### config.mk
export PLATFORM = ihp-sg13g2
export DESIGN_NAME = seg7_scan
export DESIGN_NICKNAME = d
export VERILOG_FILES = /design/src/rtl/seg7_scan.sv
export SDC_FILE = /design/constraint.sdc
export NUM_CORES = 1
export LEC_CHECK = 0
export BUFFER_PORTS_ARGS = -buffer_cell sg13g2_buf_2
export CORE_MARGIN = 20
export CORE_UTILIZATION = 56
export CTS_BUF_LIST = sg13g2_buf_4 sg13g2_buf_8 sg13g2_buf_16
export CTS_CLUSTER_DIAMETER = 100
export CTS_CLUSTER_SIZE = 4
export DETAILED_ROUTE_END_ITERATION = 10
export PLACE_DENSITY = 0.78
export SKIP_CTS_REPAIR_TIMING = 1
export SLEW_MARGIN = 20
export SYNTH_ARGS = -nofsm -noshare
export SYNTH_HDL_FRONTEND = slang
export SYNTH_SLANG_ARGS = --single-unit
### constraint.sdc
create_clock -name clk -period 2.63 [get_ports clk]
set_clock_uncertainty 0.1 [all_clocks]
set_input_delay 0.1315 -clock clk [delete_from_list [all_inputs] [get_ports clk]]
set_output_delay 0.1315 -clock clk [all_outputs]
set_load 0.005 [all_outputs]
### src/rtl/seg7_scan.sv
// seg7_scan: time-multiplexed dual-digit hex 7-segment driver with per-frame value latch
module seg7_scan #(
  parameter int REFRESH_CYCLES = 12000,
  parameter int DEAD_CYCLES = 64,
  parameter bit ACTIVE_LOW = 1
) (
  input  logic       clk,
  input  logic       reset_i,
  input  logic [7:0] value_i,
  input  logic       lzb_i,
  input  logic       blank_i,
  output logic [6:0] seg_o,
  output logic       digit_sel_o
);
  localparam int MAX_CYCLES = REFRESH_CYCLES > DEAD_CYCLES ? REFRESH_CYCLES : DEAD_CYCLES;
  localparam int CW = $clog2(MAX_CYCLES) + 1;
  localparam logic [CW-1:0] SHOW_LOAD = CW'(REFRESH_CYCLES - 1);
  localparam logic [CW-1:0] DEAD_LOAD = CW'(DEAD_CYCLES - 1);
  localparam logic [6:0] POL = {7{ACTIVE_LOW}};
  typedef enum logic [1:0] {SHOW_LO, DEAD_A, SHOW_HI, DEAD_B} state_t;
  state_t state, state_n;
  logic [CW-1:0] cnt, cnt_n;
  logic [7:0] shadow, shadow_n;
  logic lzb, lzb_n, load, show_n, lit_n, sel_n;
  logic [3:0] nib_n;
  logic [6:0] seg_n;
  function automatic logic [6:0] decode(input logic [3:0] n);
    case (n)
      4'h0: decode = 7'h3F;
      4'h1: decode = 7'h06;
      4'h2: decode = 7'h5B;
      4'h3: decode = 7'h4F;
      4'h4: decode = 7'h66;
      4'h5: decode = 7'h6D;
      4'h6: decode = 7'h7D;
      4'h7: decode = 7'h07;
      4'h8: decode = 7'h7F;
      4'h9: decode = 7'h6F;
      4'hA: decode = 7'h77;
      4'hB: decode = 7'h7C;
      4'hC: decode = 7'h39;
      4'hD: decode = 7'h5E;
      4'hE: decode = 7'h79;
      default: decode = 7'h71;
    endcase
  endfunction
  always_comb begin
    state_n = cnt == '0 ? state_t'(state + 2'd1) : state;
    show_n = state_n == SHOW_LO || state_n == SHOW_HI;
    cnt_n = cnt == '0 ? (show_n ? SHOW_LOAD : DEAD_LOAD) : cnt - CW'(1);
    load = state == DEAD_B && cnt == '0;
    shadow_n = load ? value_i : shadow;
    lzb_n = load ? lzb_i : lzb;
    nib_n = state_n == SHOW_HI ? shadow_n[7:4] : shadow_n[3:0];
    lit_n = show_n && !blank_i && !(state_n == SHOW_HI && lzb_n && shadow_n[7:4] == 4'd0);
    seg_n = lit_n ? decode(nib_n) : 7'd0;
    sel_n = state_n == SHOW_LO ? 1'b0 : state_n == SHOW_HI ? 1'b1 : digit_sel_o;
  end
  always_ff @(posedge clk) begin
    if (reset_i) begin
      state <= DEAD_B;
      cnt <= DEAD_LOAD;
      shadow <= 8'd0;
      lzb <= 1'b0;
      seg_o <= POL;
      digit_sel_o <= 1'b0;
    end else begin
      state <= state_n;
      cnt <= cnt_n;
      shadow <= shadow_n;
      lzb <= lzb_n;
      seg_o <= POL ^ seg_n;
      digit_sel_o <= sel_n;
    end
  end
endmodule

# == Word-level counts from Yosys, hierarchy flattened ==
# Memory sizes are Yosys's and may differ from the RTL's.
# Index checks and enable logic that the tools add are counted.
# word_totals
reg_bits,34
mem_bits_ro,112
input_bits,12
elab_cells,31
memories,1
# mem_list
memory,depth,word_bits,rd,rd_ports_with_merged_regs,wr,line,source
(name not given),16,7,1,0,0,28,case (n)
# op_classes
addsub,2
eq_ne,2
muxes,7
n_bitwise,1
reduce_logical,12
# ops
op,count
zero test 15 bit,1
two-way mux 15 bit,1
subtractor 15 x 1 -> 15 bit (second input constant),1
two-way mux 14 bit,1
two-way mux 8 bit,1
two-way mux 7 bit,1
inverter 7 bit,1
logical AND 1 bit,5
== test 2 bit (second input constant),2
zero test 4 bit,1
two-way mux 4 bit,1
adder 2 x 1 -> 2 bit (second input constant),1
zero test 1 bit,2
zero test 2 bit,1
two-way mux 2 bit,1
OR reduction 2 bit,1
logical OR 1 bit,1
two-way mux 1 bit,1

# == Logic depth before layout (Yosys ltp) ==
# Gate-level depths: netlist (run 1).
# logic_depth
ltp_word,9
ltp_mapped,11
mapped_depth_nobuf,8

# == Least setup slack after synthesis (run 1) ==
# OpenSTA, ideal clock, no wires.
# synth_timing
path_type,register -> register
start,register cnt[0]
end,register seg_o[0]
setup_time_ns,0.119
arrival_ns,1.425
required_time_ns,2.411
path_slack_ns,0.985
path_stages_with_launch,12
path_buffers,3
synth_period_minus_slack_ns,1.645
cell_sequence,dfrbpq_1 > or4_1 > buf_4 > nand2b_1 > buf_4 > or4_1 > a21o_1 > nand3_1 > buf_2 > xnor2_1 > a221oi_1 > or2_1
# synth_between
elab_chain_len,9
elab_cells_between_ends,18
# synth_rtl
element,line,source
from (decl),22,"logic [CW-1:0] cnt, cnt_n;"
from (signal assigned),69,cnt <= cnt_n;
zero test 15 bit (*),"48, 51",
"parallel branches: the longest is 6 deep, another holds memory (16 x 7 bit)",--,
two-way mux 7 bit (*),56,seg_n = lit_n ? decode(nib_n) : 7'd0;
inverter 7 bit (no source line) (*),--,
to (signal assigned),72,seg_o <= POL ^ seg_n;
to (decl),12,"output logic [6:0] seg_o,"
# Every way passes the cells marked *.
# A chain may end at the register's enable or synchronous reset.

# == Final worst setup path (run 1) ==
# layout_timing
start,register cnt[0]
end,register seg_o[1]
# The elaborated chain is that of the path after synthesis.

==> results.md, run 1 <==
- Final Hold Viols: 0
- Final nets: between 200 and 300
- Outcome: finished, final reports clean
- Pins over their fanout limit: 0
- Vias per inst: 5.654
- CP Capture Type: flip-flop
- Max Fanout on Critical Path: 8
- First-pass GRT wire length: 9.410 mm
- R2R setup slack: 0.49 ns
- WP data required: 2.64 ns
- FMAX: 466.4 MHz
- DIE HEIGHT: 119.8 um
- Final Cycle Share: approximately 82%
- Clk Latency, worst-skew pair: 0.22 ns
- Drt first pass iters: 4
- Critical path class: reg2reg
- Largest net degree at the start of global routing: 9
- CP startpoint kind: flip-flop
- Total inserted antenna cells: 0
- Detail Route Antenna Nets: 0
- GRT Residual Overflow: 0
- Die area: 14,360 sq um
- CTS tree: built
- Final Slew Violations: 0
- Worst slew margin: between 70% and 80%
- Initial antenna violation count: 0
- Mapped cell area: 3569 sq um
- Final setup viols: 0
- Final Critical Period: ~2.1 ns
- Simple-Gate Fraction of Synth Area: 25.42%
- Clock sink count: 34
- DRT Wirelength: between 5 and 6 mm
- CP Cell Sequence: or4_1 -> nand2b_1 -> buf_1 -> o21ai_1 -> nand3_1 -> nand3_1 -> buf_1 -> nand2_1 -> o21ai_1 -> a21o_1
- P_leak: 135.7 nW
- Max-cap violations: 0
- CORE AREA: between 5000 and 6000 sq um
- Die X: roughly 120 um
- Seq cells post-synth: 34
- Total Power: 0.9511 mW
- Yosys warning count: 1
- XOR/XNOR Fraction of Synth Area: 4.474%
- Worst-path clk slew: 0.04 ns
- Hold depth: 3
- # port buffers: 19
- Setup TNS: 0 ns
- Rows: 20
- Mean Syn Cell Area: around 17 sq um
- Num CTS Buffers: 9
- Worst hold endpoint: shadow[4]
- Global-route usage over all layers: 6.019%
- Compound-Gate Fraction of Synth Area: 11.08%
- R2R Path End: seg_o[1]
- Hold Crit Start: value_i[4]
- Critical path arrival: around 2.2 ns
- Peak VDD IR: around 1600 uV
- Vias in the first global route: 1,626
- Power per cell area: 232.8 nW/um^2
- Post-synthesis sequential area ratio: 46.67%
- Share of layout cells above drive strength 1: 12.14%
- HP Class: in2reg
- Main combinational cell family by area after synthesis: simple AND/OR/NAND/NOR gates
- Detailed placement HPWL: 4.349 mm
- Root Buffer: buf_4
- Filler cells: between 300 and 400
- Commonest cells after routing, fill and taps aside: dfrbpq_1, tiehi, buf_2, o21ai_1, nor3_1
- # DRC: 0
- Initial Utilization: 59.61%
- Prevailing post-synth register cell: dfrbpq_1
- Drt wl/cell: 20.20 um
- Unrepaired setup endpoints after global routing: no
- # Taps: 0
- Synth cell types: 33
- Maximum clock path buffer count: 2
- Crit-path slowest cell: or4_1
- Mux share of post-synthesis cell area: 6.660%
- I/O pin count: 20
- Worst reg-to-reg path cell count: 10
- Critical Path Max Stage Delay: 0.30 ns
- Final Wtd Congestion: between 0.4 and 0.5
- DR vias: ~1,600
- Reg-to-Reg Start: cnt[0]
- Mapped Cells: 216
- Synth-to-layout area growth: 14.49%
- Iter 0 DRT Violations: 60
- H-tree levels: 3
- Worst-Margin Slew: 0.5074 ns
worst max-delay path by stage:
stage / to / depth (start not counted) / startpoint / slack (ns)
after floorplan: seg_o[0] / 11 / cnt[0] / 0.99
after global placement: seg_o[1] / 10 / cnt[0] / 0.63
after detailed placement: seg_o[1] / 10 / cnt[0] / 0.52
after CTS: seg_o[1] / 10 / cnt[0] / 0.49
after global routing: seg_o[1] / 10 / cnt[0] / 0.32
final: seg_o[1] / 10 / cnt[0] / 0.49
critical path, delay by kind of cell, from the launching register on:
family	cells	cell delay, ns
simple gates	5	0.88
compound gates	3	0.51
buf+inv	2	0.34
flops	1	0.21
Yosys cell counts, drive strengths merged (6+ instances only):
cell type	n	area (sq um)
or2	6	54.43
xnor2	9	130.6
nand2	16	127.0
mux2	11	199.6
dfrbpq	34	1666
nor3	15	136.1
o21ai	18	163.3
nor2b	15	139.7
nor2	10	76.20
buf	17	168.7
nand3	11	99.79
a21oi	11	99.79
and2	6	54.43
cell type report:
class	count	area, sq um	area share, %
timing repair buffer	33	283.0	6.927
clock buffer	9	130.6	3.197
inverter	5	27.22	0.6661
tie	34	246.8	6.039
clock inverter	6	32.66	0.7993
multi-input combinational	159	1700	41.61
sequential	34	1666	40.76
layer usage:
| layer | up-vias | track usage [%] | routed length, um |
|---|---|---|---|
| Metal1 | 872 | - | - |
| Metal2 | 686 | 16.03 | 3150 |
| Metal3 | 25 | 8.974 | 2427 |
| Metal4 | 0 | 0 | 78 |
| Metal5 | - | 0 | 0 |
where the power goes:
part | switching (mW) | internal, mW
combinational | 0.0128 | 0.00731
sequential | 0.00217 | 0.672
clock | 0.125 | 0.132
flip-flops by register name, summed over array words and instances, names as in the netlist:
name and flops:
cnt 15, shadow 8, seg_o 7, state 2, digit_sel_o 1, lzb 1
stage by stage:
stage | worst slack, ns | hold slack [ns] | cell area (sq um) | cells | utilization [%]
final | 0.4859 | 0.06215 | 4086 | 280 | 68.24
after global routing | 0.3249 | 0.04426 | 4086 | 280 | 68.24
after global placement | 0.6308 | 0.1668 | 3906 | 264 | 65.24
after detailed placement | 0.5156 | 0.1710 | 3906 | 264 | 65.24
after floorplan | 0.9853 | 0.1403 | 3808 | 249 | -
after CTS | 0.4925 | -0.005655 | 4070 | 279 | 67.97
logic make-up after synthesis:
| group | count (synthesis) |
|---|---|
| AO/OA/AOI/OAI | 39 |
| XOR/XNOR | 11 |
| buffers and inverters | 22 |
| flip-flops | 34 |
| multiplexers | 12 |
| other | 1 |
| AND/OR/NAND/NOR | 97 |
(Power assumes the default switching activity.)
==> run 2, diff against run 1 <==
--- a/config.mk
+++ b/config.mk
@@ -7,12 +7,12 @@
 export LEC_CHECK = 0
 export BUFFER_PORTS_ARGS = -buffer_cell sg13g2_buf_2
 export CORE_MARGIN = 20
-export CORE_UTILIZATION = 56
+export CORE_UTILIZATION = 53
 export CTS_BUF_LIST = sg13g2_buf_4 sg13g2_buf_8 sg13g2_buf_16
 export CTS_CLUSTER_DIAMETER = 100
 export CTS_CLUSTER_SIZE = 4
 export DETAILED_ROUTE_END_ITERATION = 10
-export PLACE_DENSITY = 0.78
+export PLACE_DENSITY = 0.77
 export SKIP_CTS_REPAIR_TIMING = 1
 export SLEW_MARGIN = 20
 export SYNTH_ARGS = -nofsm -noshare
==> constraint.sdc (replaced) <==
create_clock -name clk -period 1.9 [get_ports clk]
set_clock_uncertainty 0.1 [all_clocks]
set_input_delay 0.095 -clock clk [delete_from_list [all_inputs] [get_ports clk]]
set_output_delay 0.095 -clock clk [all_outputs]
set_load 0.005 [all_outputs]
==> results.md, run 2 (same netlist as run 1, synthesis figures left out) <==
- HP Class: in2reg (unchanged)
- Maximum clock path buffer count: 2 (unchanged)
- WP data required: 1.89 ns (was 2.64 ns)
- Num CTS Buffers: 9 (unchanged)
- Max Fanout on Critical Path: 7 (was 8)
- # Taps: 0 (unchanged)
- Footprint of the multi-input gates: 1706 sq um (was 1700 sq um)
- H-tree levels: 3 (unchanged)
- Pins over their fanout limit: 0 (unchanged)
- Largest registers: cnt: 15 flops, shadow: 8 flops, seg_o: 7 flops (unchanged)
- GRT Residual Overflow: 0 (unchanged)
- Initial Utilization: 55.10% (was 59.61%)
- Final nets: 304 (was 288)
- Detail Route Antenna Nets: 0 (unchanged)
- First-pass GRT wire length: 9.410 mm (unchanged)
- CP Cell Sequence: or4_1 -> nand2b_2 -> buf_1 -> nor4_1 -> o21ai_1 -> nand3_1 -> buf_2 -> mux2_1 -> o21ai_1 (was or4_1 -> nand2b_1 -> buf_1 -> o21ai_1 -> nand3_1 -> nand3_1 -> buf_1 -> nand2_1 -> o21ai_1 -> a21o_1)
- Clock sink count: 34 (unchanged)
- # port buffers: 19 (unchanged)
- Iter 0 DRT Violations: 79 (was 60)
- DR vias: 1,649 (was 1,583)
- P_leak: 159.4 nW (was 135.7 nW)
- FMAX: 555.0 MHz (was 466.4 MHz)
- CORE AREA: 6477 sq um (was 5988 sq um)
- Final Hold Viols: 0 (unchanged)
- Share of layout cells above drive strength 1: 12.84% (was 12.14%)
- Sw frac: 14.66% (was 14.70%)
- Largest net degree at the start of global routing: 9 (unchanged)
- Sequential share of power: 70.9% (about the same)
- CTS tree: built (unchanged)
- DIE HEIGHT: 122.1 um (was 119.8 um)
- Reg-to-Reg Start: cnt[0] (unchanged)
- Outcome: finished, final reports clean (unchanged)
- Hold Crit Start: value_i[4] (unchanged)
- CP bufs+invs: 2 (unchanged)
- P_sw: 0.1929 mW (was 0.1398 mW)
- CP Capture Type: flip-flop (unchanged)
- Clk Latency, worst-skew pair: 0.22 ns (about the same)
- Final Slew Violations: 0 (unchanged)
- Worst slew margin: 89.59% (was 79.77%)
- Most flop-heavy register: cnt (unchanged)
- Peak VDD IR: 3032 uV (was 1569 uV)
- DRT Wirelength: 5.739 mm (was 5.656 mm)
- Hold depth: 3 (unchanged)
- Rows: 21 (was 20)
- Int Power: 1.123 mW (was 0.8111 mW)
- Filler cells: 338 (was 306)
- Root Buffer: buf_4 (unchanged)
- Critical Path Max Stage Delay: 0.25 ns (was 0.30 ns)
- Launch point of the worst path: cnt[0] (unchanged)
- Power per cell area: 311.2 nW/um^2 (was 232.8 nW/um^2)
- I/O pin count: 20 (unchanged)
- Worst reg-to-reg path cell count: 9 (was 10)
- Max reg flops: 15 (unchanged)
- Final Wtd Congestion: 0.5010 (was 0.4974)
- Critical path class: reg2reg (unchanged)
- Max-cap violations: 0 (unchanged)
- CP startpoint kind: flip-flop (unchanged)
- Vias in the first global route: 1,606 (was 1,626)
- Finished Cell Area: 4228 sq um (was 4086 sq um)
- Final Critical Period: 1.802 ns (was 2.144 ns)
- Worst-path clk slew: 0.04 ns (about the same)
- Vias per inst: 5.571 (was 5.654)
- Worst-Margin Slew: 0.2610 ns (was 0.5074 ns)
- Synth-to-layout area growth: 18.45% (was 14.49%)
- # DRC: 0 (unchanged)
- Most frequent CP cell: o21ai_1
- FF/Latch Area: 1666 sq um (unchanged)
- Total inserted antenna cells: 0 (unchanged)
- Drt first pass iters: 4 (unchanged)
- Hold WS: 0.02431 ns (was 0.06215 ns)
- Commonest cells after routing, fill and taps aside: dfrbpq_1, tiehi, buf_1, buf_2, o21ai_1 (was dfrbpq_1, tiehi, buf_2, o21ai_1, nor3_1)
- Final setup viols: 0 (unchanged)
- Area after DPL: 3974 sq um (was 3906 sq um)
- Detailed placement HPWL: 4.406 mm (was 4.349 mm)
- Drt wl/cell: 19.39 um (was 20.20 um)
- Global-route usage over all layers: 5.776% (was 6.019%)
- Die X: 122.1 um (was 119.8 um)
- Stages on worst setup path: 9 (was 10)
- Clock share of power: 27.0% (about the same)
- Crit-path slowest cell: or4_1 (unchanged)
- Critical path arrival: 1.79 ns (was 2.16 ns)
- Initial antenna violation count: 0 (unchanged)
- Final Cycle Share: 94.83% (was 81.53%)
- Die area: 14,900 sq um (was 14,360 sq um)
- Top Family by Delay on Critical Path: simple AND/OR/NAND/NOR gates (unchanged)
- Comb pwr share: 2.1% (about the same)
==> run 2: metrics by stage <==
stage	setup WS [ns]	power, mW	setup TNS [ns]	std cells	utilization [%]
2_1_floorplan	0.2553	0.9562	0	249	-
3_3_place_gp	0.1092	0.9677	0	273	61.34
3_5_place_dp	0.03545	0.9686	0	273	61.34
4_1_cts	0.01012	1.325	0	288	63.87
5_1_grt	-0.04110	1.365	-0.07876	296	65.27
6_report	0.09822	1.316	0	296	65.27
==> run 2: layout make-up <==
type / instances / share of cell area, %
clock buffer: 9 / 3.090
multi-input combinational: 159 / 40.34
tie: 34 / 5.837
clock inverter: 6 / 0.7725
sequential: 34 / 39.40
inverter: 5 / 0.6438
timing repair buffer: 49 / 9.914
==> run 2: power groups by stage <==
stage	combinational, mW	clock [mW]	sequential, mW
2_1_floorplan	0.0135	0	0.943
3_3_place_gp	0.0245	0	0.943
3_5_place_dp	0.0251	0	0.944
4_1_cts	0.0253	0.367	0.933
5_1_grt	0.0320	0.400	0.933
6_report	0.0276	0.355	0.934
==> run 2: worst paths after layout <==
kind,endpoint,slack (ns)
min reg2reg,cnt[14],0.19
max,seg_o[6],0.1
max reg2reg,seg_o[6],0.1
min,shadow[4],0.02
==> run 2: worst register-to-register path, delay by kind of cell, from the launching register on <==
kind                   cells  stage delay [ns]
buffers and inverters      2             0.26
flip-flops                 1             0.22
AND/OR/NAND/NOR            4             0.73
AO/OA/AOI/OAI              2             0.19
multiplexers               1             0.17
==> run 2: layer usage <==
layer	wire, um	global-route usage [%]
Metal5	6	0
Metal4	245	0
Metal2	3007	14.63
Metal3	2480	9.134
==> run 3, diff against run 2 <==
--- a/config.mk
+++ b/config.mk
@@ -5,9 +5,10 @@
 export SDC_FILE = /design/constraint.sdc
 export NUM_CORES = 1
 export LEC_CHECK = 0
+export ABC_AREA = 1
 export BUFFER_PORTS_ARGS = -buffer_cell sg13g2_buf_2
 export CORE_MARGIN = 20
-export CORE_UTILIZATION = 53
+export CORE_UTILIZATION = 52
 export CTS_BUF_LIST = sg13g2_buf_4 sg13g2_buf_8 sg13g2_buf_16
 export CTS_CLUSTER_DIAMETER = 100
 export CTS_CLUSTER_SIZE = 4
==> results.md, run 3 <==
- Mapped cell area: 3215 sq um (was 3569 sq um)
- CP Capture Type: flip-flop (unchanged)
- Num CTS Buffers: 9 (unchanged)
- Worst setup margin: -0.3857 ns (was 0.09822 ns)
- # port buffers: 19 (unchanged)
- WP data required: 1.91 ns (was 1.89 ns)
- Yosys warning count: 1 (unchanged)
- CTS tree: built (unchanged)
- Vias per inst: 4.861 (was 5.571)
- Commonest cells after routing, fill and taps aside: nand2_1, buf_1, tiehi, inv_1, dfrbpq_1 (was dfrbpq_1, tiehi, buf_1, buf_2, o21ai_1)
- HP Class: in2reg (unchanged)
- Critical path arrival: 2.30 ns (was 1.79 ns)
- Area share of the largest cell type after synthesis: 51.81% (was 46.67%)
- Unrepaired setup endpoints after global routing: yes
- DRT Wirelength: 5.451 mm (was 5.739 mm)
- Mapped Cells: 223 (was 216)
- Detail Route Antenna Nets: 0 (unchanged)
- Worst-path clk slew: 0.04 ns (about the same)
- Worst-Margin Slew: 0.1654 ns (was 0.2610 ns)
- Seq cells post-synth: 34 (unchanged)
- Detailed placement HPWL: 4.063 mm (was 4.406 mm)
- Most common library cells after synthesis: nand2_1, dfrbpq_1, inv_1 (was dfrbpq_1, o21ai_1, nor3_1)
- Global-route usage over all layers: 5.584% (was 5.776%)
- First-pass GRT wire length: 8.784 mm (was 9.410 mm)
- Crit-path slowest cell: dfrbpq_2 (was or4_1)
- Outcome: complete, but fails checks (was finished, final reports clean)
- # Taps: 0 (unchanged)
- Drt first pass iters: 4 (unchanged)
- Most common cell after layout, fill and taps aside: nand2_1
- Root Buffer: buf_4 (unchanged)
- Power per cell area: 306.1 nW/um^2 (was 311.2 nW/um^2)
- Final nets: 352 (was 304)
- Final Hold Viols: 0 (unchanged)
- P_leak: 120.1 nW (was 159.4 nW)
- GRT Residual Overflow: 0 (unchanged)
- Initial antenna violation count: 0 (unchanged)
- FMAX: 437.5 MHz (was 555.0 MHz)
- Peak VDD IR: 3105 uV (was 3032 uV)
- Most numerous cell in the Yosys netlist: nand2_1 (was dfrbpq_1)
- Initial Utilization: 54.36% (was 55.10%)
- Largest registers: cnt: 15 flops, shadow: 8 flops, seg_o: 7 flops (unchanged)
- Post-synthesis sequential area ratio: 51.81% (was 46.67%)
- Synth-to-layout area growth: 33.92% (was 18.45%)
- Max-cap violations: 0 (unchanged)
- Largest cells by area after synthesis: dfrbpq_1, nand2_1, nand3_1, inv_1, a21oi_1 (was dfrbpq_1, mux2_1, o21ai_1, nor3_1, xnor2_1)
- Filler cells: 301 (was 338)
- Share of layout cells above drive strength 1: 20.29% (was 12.84%)
- Drt wl/cell: 15.80 um (was 19.39 um)
- CORE AREA: 5915 sq um (was 6477 sq um)
- Area after DPL: 3997 sq um (was 3974 sq um)
- Prevailing post-synth register cell: dfrbpq_1 (unchanged)
- Total Power: 1.318 mW (was 1.316 mW)
- Most flop-heavy register: cnt (unchanged)
- Rows: 20 (was 21)
- Worst slew margin: 93.40% (was 89.59%)
- Synth cell types: 23 (was 33)
- Total inserted antenna cells: 0 (unchanged)
- Largest area contributor in the netlist: dfrbpq_1 (unchanged)
- Setup TNS: -2.700 ns (was 0 ns)
- Die X: 118.6 um (was 122.1 um)
- Non-filler cells in the finished layout: 345 (was 296)
- Pre-CTS setup slack: -0.2707 ns (was 0.03545 ns)
- Failing checks: negative setup slack
- Iter 0 DRT Violations: 55 (was 79)
- DR vias: 1,677 (was 1,649)
- Final Critical Period: 2.286 ns (was 1.802 ns)
- Mean Syn Cell Area: 14.42 sq um (was 16.52 sq um)
- Die area: 14,070 sq um (was 14,900 sq um)
- H-tree levels: 3 (unchanged)
- Critical path class: reg2reg (unchanged)
- CP startpoint kind: flip-flop (unchanged)
- Final setup viols: 10 (was 0)
- Pins over their fanout limit: 0 (unchanged)
- DIE HEIGHT: 118.6 um (was 122.1 um)
- Final Wtd Congestion: 0.4823 (was 0.5010)
- Maximum clock path buffer count: 2 (unchanged)
- Hold WS: 0.02639 ns (was 0.02431 ns)
- Max reg flops: 15 (unchanged)
- Finished Cell Area: 4306 sq um (was 4228 sq um)
- Clock sink count: 34 (unchanged)
- CP Cell Sequence: nor2_2 -> nand4_1 -> nor3_2 -> nand4_1 -> buf_2 -> nor3_2 -> nand3_1 -> buf_4 -> nor2_2 -> nand3_1 -> buf_4 -> nand3_1 -> buf_4 -> nand2_1 -> nand2_2 -> inv_1 -> nand2_2 -> nand3_1 -> nand2_1 -> nand2_1 -> nand2_1 (was or4_1 -> nand2b_2 -> buf_1 -> nor4_1 -> o21ai_1 -> nand3_1 -> buf_2 -> mux2_1 -> o21ai_1)
- Clk Latency, worst-skew pair: 0.22 ns (about the same)
- Placed insts: 320 (was 273)
- Post-layout util: 72.79% (was 65.27%)
- Final Slew Violations: 0 (unchanged)
- Max Fanout on Critical Path: 8 (was 7)
- Vias in the first global route: 1,609 (was 1,606)
- Largest net degree at the start of global routing: 9 (unchanged)
- Critical Path Max Stage Delay: 0.19 ns (was 0.25 ns)
- Final Cycle Share: 120.3% (was 94.83%)
- # DRC: 0 (unchanged)
- I/O pin count: 20 (unchanged)
run 3: cell types whose count changed in the layout (fill, tap and decap cells not counted), sizes merged, moves of 12 or more:
cell,previous run,this run
buf,57,84
inv,11,36
nand2,16,68
nand3,11,23
nor2b,15,1
run 3: per-layer routing:
layer	track usage, %	wire (um)
Metal5	0	0
Metal3	8.567	2323
Metal2	14.55	2972
Metal4	0	155
run 3: worst paths after layout:
kind / slack [ns] / end / depth (start not counted) / startpoint
worst max register to register: -0.39 / seg_o[1] / 21 / cnt[0]
worst max-delay path: -0.39 / seg_o[1] / 21 / cnt[0]
worst min register to register: 0.21 / digit_sel_o / 2 / digit_sel_o
worst min-delay path: 0.03 / shadow[7] / 4 / value_i[7]
run 3: cells by family (layout without fill, tap and decap cells):
logic type | count (synthesis) | after routing | share of synthesized area (%)
compound gates | 27 | 27 | 7.731
xor+xnor | 3 | 3 | 1.354
buf+inv | 32 | 121 | 6.208
flops | 34 | 34 | 51.81
other cells | 1 | 34 | 0.2257
simple gates | 126 | 126 | 32.67
run 3: where the power goes:
part,switching (mW),internal [mW]
sequential,0.00141,0.930
clock,0.171,0.184
combinational,0.0199,0.0118
total,0.192,1.13
run 3: cell type report:
class | count | area, sq um | share of cell area [%]
Clock inverter | 7 | 38.10 | 0.8850
Timing Repair Buffer | 76 | 660.4 | 15.34
Multi-Input combinational cell | 156 | 1395 | 32.41
Clock buffer | 9 | 130.6 | 3.034
Sequential cell | 34 | 1667 | 38.73
Inverter | 29 | 166.9 | 3.877
Tie cell | 34 | 246.8 | 5.731
run 3: critical path, delay by kind of cell (launching register included):
family	cells	cell delay, ns
DFF	1	0.19
buffers and inverters	5	0.50
and+or+nand+nor	16	1.38
